## config.mk

```make
export PLATFORM = asap7
export DESIGN_NAME = hazard_ctrl
export DESIGN_NICKNAME = d
export VERILOG_FILES = /design/src/rtl/hazard_ctrl.sv
export SDC_FILE = /design/constraint.sdc
export NUM_CORES = 1
export LEC_CHECK = 0
export ABC_AREA = 1
export BUFFER_PORTS_ARGS = -buffer_cell BUFx2_ASAP7_75t_R
export CAP_MARGIN = 20
export CORE_UTILIZATION = 25
export CORNER = WC
export CTS_CLUSTER_SIZE = 8
export DETAILED_ROUTE_END_ITERATION = 8
export SLEW_MARGIN = 40
export SYNTH_ARGS = -nofsm -noshare
export SYNTH_HDL_FRONTEND = slang
export SYNTH_SLANG_ARGS = --single-unit
```

## constraint.sdc

```tcl
# times in ps, capacitances in fF
create_clock -name clk -period 560 [get_ports clk]
set_input_delay 28 -clock clk [delete_from_list [all_inputs] [get_ports clk]]
set_output_delay 28 -clock clk [all_outputs]
set_load 2 [all_outputs]
```

## src/rtl/hazard_ctrl.sv

```systemverilog
// Hazard and sequencing controller for the five-stage RV32I pipeline: operand
// forwarding, load-use and memory stalls, branch flushes and a debug halt drain.
//
// state   | meaning
// --------+---------------------------------------------------------------
// RUN     | normal execution; hazards resolved by stall/flush/forward
// DRAIN   | halt requested; fetch discarded while the D-stage instruction retires
// HALTED  | pipeline empty and quiescent; resumes when HaltReq drops
module hazard_ctrl #(
    parameter int XLEN      = 32,
    parameter int CNT_W     = 32,
    parameter int DRAIN_CYC = 3
) (
    input  logic             clk,
    input  logic             rst,
    input  logic [4:0]       Rs1D,
    input  logic [4:0]       Rs2D,
    input  logic [4:0]       Rs1E,
    input  logic [4:0]       Rs2E,
    input  logic [4:0]       RdE,
    input  logic [1:0]       ResultSrcE,
    input  logic             PCSrcE,
    input  logic [4:0]       RdM,
    input  logic [4:0]       RdW,
    input  logic             RegWriteM,
    input  logic             RegWriteW,
    input  logic             DMemReqM,
    input  logic             DMemAckM,
    input  logic             HaltReq,
    output logic             StallF,
    output logic             StallD,
    output logic             StallE,
    output logic             StallM,
    output logic             FlushD,
    output logic             FlushE,
    output logic             FlushW,
    output logic [1:0]       ForwardAE,
    output logic [1:0]       ForwardBE,
    output logic             Halted,
    output logic [CNT_W-1:0] StallCycles
);

    // Data width only matters to neighbouring stages; reject nonsensical values.
    if (XLEN != 32 && XLEN != 64) begin : g_xlen_check
        $error("hazard_ctrl: unsupported XLEN");
    end

    typedef enum logic [1:0] {
        S_RUN    = 2'b00,
        S_DRAIN  = 2'b01,
        S_HALTED = 2'b10
    } state_t;

    localparam logic [1:0]       DRAIN_LOAD = 2'(DRAIN_CYC);
    localparam logic [CNT_W-1:0] CNT_MAX    = '1;

    state_t           state_q, state_d;
    logic [1:0]       drain_cnt_q, drain_cnt_d;
    logic [CNT_W-1:0] stall_cycles_q, stall_cycles_d;

    logic mem_stall;
    logic lw_stall;
    logic load_in_e;
    logic drain_advance;

    // Hazard detection. A taken branch kills the D instruction, so it masks the load-use stall.
    always_comb begin
        mem_stall = DMemReqM & ~DMemAckM;
        load_in_e = (ResultSrcE == 2'b01) && (RdE != 5'd0);
        lw_stall  = load_in_e && ((RdE == Rs1D) || (RdE == Rs2D)) && !PCSrcE;
    end

    // Forwarding: the younger result in M takes precedence over W.
    always_comb begin
        ForwardAE = 2'b00;
        ForwardBE = 2'b00;
        if (!rst) begin
            if (RegWriteM && (RdM != 5'd0) && (RdM == Rs1E)) begin
                ForwardAE = 2'b10;
            end else if (RegWriteW && (RdW != 5'd0) && (RdW == Rs1E)) begin
                ForwardAE = 2'b01;
            end
            if (RegWriteM && (RdM != 5'd0) && (RdM == Rs2E)) begin
                ForwardBE = 2'b10;
            end else if (RegWriteW && (RdW != 5'd0) && (RdW == Rs2E)) begin
                ForwardBE = 2'b01;
            end
        end
    end

    // Stall/flush outputs; a memory stall freezes everything, including a pending branch flush.
    always_comb begin
        StallF = 1'b0;
        StallD = 1'b0;
        StallE = 1'b0;
        StallM = 1'b0;
        FlushD = 1'b0;
        FlushE = 1'b0;
        FlushW = 1'b0;
        Halted = 1'b0;
        if (rst) begin
            FlushD = 1'b1;
            FlushE = 1'b1;
            FlushW = 1'b1;
        end else begin
            Halted = (state_q == S_HALTED);
            if (mem_stall) begin
                StallF = 1'b1;
                StallD = 1'b1;
                StallE = 1'b1;
                StallM = 1'b1;
                FlushW = 1'b1;
            end else begin
                unique case (state_q)
                    S_RUN: begin
                        StallF = lw_stall;
                        StallD = lw_stall;
                        FlushD = PCSrcE;
                        FlushE = lw_stall | PCSrcE;
                    end
                    S_DRAIN: begin
                        StallF = ~PCSrcE;
                        StallD = lw_stall;
                        FlushD = 1'b1;
                        FlushE = lw_stall | PCSrcE;
                    end
                    S_HALTED: begin
                        StallF = 1'b1;
                        FlushD = 1'b1;
                        FlushE = 1'b1;
                    end
                    default: begin
                        StallF = 1'b1;
                        FlushD = 1'b1;
                        FlushE = 1'b1;
                    end
                endcase
            end
        end
    end

    // Next state, drain counter and stall-cycle counter.
    always_comb begin
        state_d        = state_q;
        drain_cnt_d    = drain_cnt_q;
        stall_cycles_d = stall_cycles_q;
        drain_advance  = !mem_stall && !lw_stall && (drain_cnt_q != 2'd0);

        if ((state_q == S_RUN) && (StallF || StallM) && (stall_cycles_q != CNT_MAX)) begin
            stall_cycles_d = stall_cycles_q + 1'b1;
        end

        unique case (state_q)
            S_RUN: begin
                if (HaltReq && !mem_stall) begin
                    state_d     = S_DRAIN;
                    drain_cnt_d = DRAIN_LOAD;
                end
            end
            S_DRAIN: begin
                if (drain_advance) begin
                    drain_cnt_d = drain_cnt_q - 2'd1;
                end
                if (!mem_stall && (drain_cnt_d == 2'd0)) begin
                    state_d = S_HALTED;
                end
            end
            S_HALTED: begin
                if (!HaltReq) begin
                    state_d = S_RUN;
                end
            end
            default: begin
                state_d     = S_RUN;
                drain_cnt_d = 2'd0;
            end
        endcase
    end

    always_ff @(posedge clk) begin
        if (rst) begin
            state_q        <= S_RUN;
            drain_cnt_q    <= 2'd0;
            stall_cycles_q <= '0;
        end else begin
            state_q        <= state_d;
            drain_cnt_q    <= drain_cnt_d;
            stall_cycles_q <= stall_cycles_d;
        end
    end

    assign StallCycles = stall_cycles_q;

endmodule

```

==> impl_metrics.py <==
metrics = {
    "timing": {
        "rsz0062_at_grt": "false",
        "whs_ps": 18.6,
        "worst_slack_ps": 57.6,
        "finalClockSkew_ps": 5.97,
        "final_hold_viol_count": 0,
        "slew_headroom": 0.563,
        "finalCriticalPeriod_ps": 502,
        "finalSetupTns_ps": 0,
        "slew_viol_final": 0,
        "tightestPinTransition_ps": 140,
        "setup_violations": 0,
        "max_freq_ghz": 1.99,
        "finalCritPeriodShare": 0.897,
    },
    "worst_setup_path": {
        "crit_type": "reg2reg",
        "worst_ep_arrival_time_ps": 561,
        "crit_path_start_kind": "flop",
        "required_ps": 619,
        "path_max_fanout": 19,
        "end_kind": "flop",
    },
    "clock_network": {
        "cts_setup_buffers": 0,
        "cts_buffers": 5,
        "clk_pin_slew_ps": 37,
        "clk-insertion-delay-late_ps": 81,
        "clock_sink_count": 36,
        "cts_max_level": 2,
        "cts_tree": "built",
        "cts-root-to-sink-buffers": 2,
        "cts_root_buffer": "BUFx4",
    },
    "finish": {
        "drive_gt1_frac": 0.396,
        "fin_util": 0.303,
        "num_antenna_cells": 0,
        "seqCellArea_um2": 10.5,
        "n_fill_cell": 962,
        "multiInputGateArea_um2": 37.5,
        "final_nets": 542,
        "synthToLayoutAreaGrowth_pct": 18.6,
    },
    "synthesis": {
        "seq_area_frac_synth": 0.198,
        "ys_warn_count": 1,
        "synth_adder_area_share": 0,
        "ys.flop_type": "DFFHQNx1",
        "synth_comb_area_leader": "simple AND/OR/NAND/NOR gates",
        "synthArstFlopShare": 0,
        "synth_xor_area_frac": 0.181,
        "synth_area_um2": 53.1,
        "synthesis.nets": 456,
        "yosys.area_share.simple": 0.322,
        "synth_compound_area_frac": 0.203,
        "ys_ff_latch": 36,
        "postSynthCellCount": 411,
        "synth.distinct_cells": 31,
        "syn_area_per_cell_um2": 0.129,
    },
    "power": {
        "p_leak_nw": 743,
        "power_mw": 0.168,
        "p_per_area_mw_per_mm2": 2660,
        "peakVddDrop_mv": 1.65,
    },
    "floorplan": {
        "num_io_pins": 89,
        "initial_core_util": 0.255,
        "fp-row-count": 53,
        "die_h_um": 16.6,
        "dieArea_um2": 274,
        "core-area_um2": 208,
        "die_w_um": 16.6,
    },
    "route": {
        "via_count": 3723,
        "drt_iter0_drc": 57,
        "dr.pass1.iters": 3,
        "m4_wirelength_um": 104,
        "viasPerCell": 6.16,
        "drt-total-wl_mm": 1.12,
        "maxUsedRoutingLayer": "M5",
        "route.m3.wl_um": 532,
        "m2_length_um": 447,
        "drc": 0,
        "antenna_left": 0,
        "wl_per_cell_um": 1.85,
    },
    "outcome": {
        "status": "completed",
    },
    "global_route": {
        "first_global_vias": 3736,
        "grt_max_degree": 37,
        "grt.overflow.total": 0,
        "grt_use_total": 0.0494,
        "grt_pass1_wl_mm": 1.80,
    },
    "placement": {
        "io_buffers": 88,
        "dp_hpwl_um": 915,
        "pre_cts_ws_ps": 64.8,
        "gp_congestion": 0.533,
    },
    "worst_hold_path": {
        "hp-class": "in2reg",
    },
    "run": {
        "cap_violations": 0,
    },
}
## final cells by class
class                           instances  area share
Clock buffer                            8      0.0239
Sequential cell                        36       0.167
Multi-Input combinational cell        297       0.596
Tap cell                              106      0.0491
Timing Repair Buffer                   99       0.123
Inverter                               58      0.0412
## metrics by stage
step           instance area, um^2  instances
4_1_cts                       62.5        602
6_report                      62.9        604
2_1_floorplan                 53.1        411
3_3_place_gp                  60.9        593
5_1_grt                       62.9        604
3_5_place_dp                  60.9        593
## path summary, 6_finish.rpt
check | from | end | slack, ps | depth (start not counted)
hold reg to reg | StallCycles[2]$_SDFFE_PP0P_ | StallCycles[2]$_SDFFE_PP0P_ | 107 | 3
setup reg to reg | StallCycles[0]$_SDFFE_PP0P_ | StallCycles[10]$_SDFFE_PP0P_ | 58 | 10
setup / recovery | StallCycles[0]$_SDFFE_PP0P_ | StallCycles[10]$_SDFFE_PP0P_ | 58 | 10
hold / removal | rst | StallCycles[31]$_SDFFE_PP0P_ | 19 | 3
## cell usage in the layout, fill, tap and decap left out, types with 5 or more instances in the layout
master    count
AND2x2        9
AND3x1       12
AOI21x1      41
BUFx2        89
BUFx3         5
BUFx4         6
DFFHQNx1     36
INVx1        54
NAND2x1      19
NAND3x1      35
NAND3x2       5
NOR2x1       38
OAI21x1      44
OR3x1         5
XNOR2x2      17
XOR2x2       43
## cell usage after synthesis, types with 5 or more instances
| cell type | instances | area share |
|---|---|---|
| INVx1 | 54 | 0.045 |
| OAI21x1 | 44 | 0.097 |
| XNOR2x2 | 17 | 0.051 |
| AND3x1 | 12 | 0.020 |
| BUFx2 | 10 | 0.014 |
| OR3x1 | 5 | 0.0082 |
| DFFHQNx1 | 36 | 0.20 |
| NAND3x1 | 35 | 0.11 |
| AND2x2 | 9 | 0.015 |
| NAND2x1 | 19 | 0.031 |
| AOI21x1 | 41 | 0.090 |
| NOR2x1 | 38 | 0.063 |
| XOR2x2 | 43 | 0.13 |
| NAND3x2 | 5 | 0.027 |
## critical path, cell delays in order, from the launching register on
cell and delay (ps):
DFFHQNx1 112, NOR2x2 42, NAND2x2 38, NOR3x2 40, NAND2x2 33, NOR2x2 27, AND2x4 39, NAND2x2 16
BUFx5 70, NAND3x1 28, AOI21x1 23
## power by group
part	leakage (nW)	switching, mW	internal [mW]
Combinational	622	0.0212	0.0179
Sequential	91.3	0.00122	0.0610
Clock	29.9	0.0225	0.0431
## repair_timing
| action | in CTS | in global routing |
|---|---|---|
| hold endpoints to repair | 1 | 0 |
| hold buffers | 1 | 0 |
| gates resized for setup | 0 | 0 |
## metal layers
| metal | up-vias | global-route usage |
|---|---|---|
| M1 | 1499 | - |
| M2 | 2036 | 0.105 |
| M3 | 158 | 0.0980 |
| M4 | 30 | 0.0250 |
| M5 | 0 | 0.0130 |
| M6 | 0 | 0 |
| M7 | - | 0 |
## cell families after synthesis
logic type | count (synthesis)
compound gates | 94
xor+xnor | 60
buf+inv | 78
flops | 36
simple gates | 143
## state kept, by name, indices dropped and copies added, names as in the netlist
register and cells:
StallCycles 32, drain_cnt_q 2, state_q 2
Power figures use the tool's default switching activity.
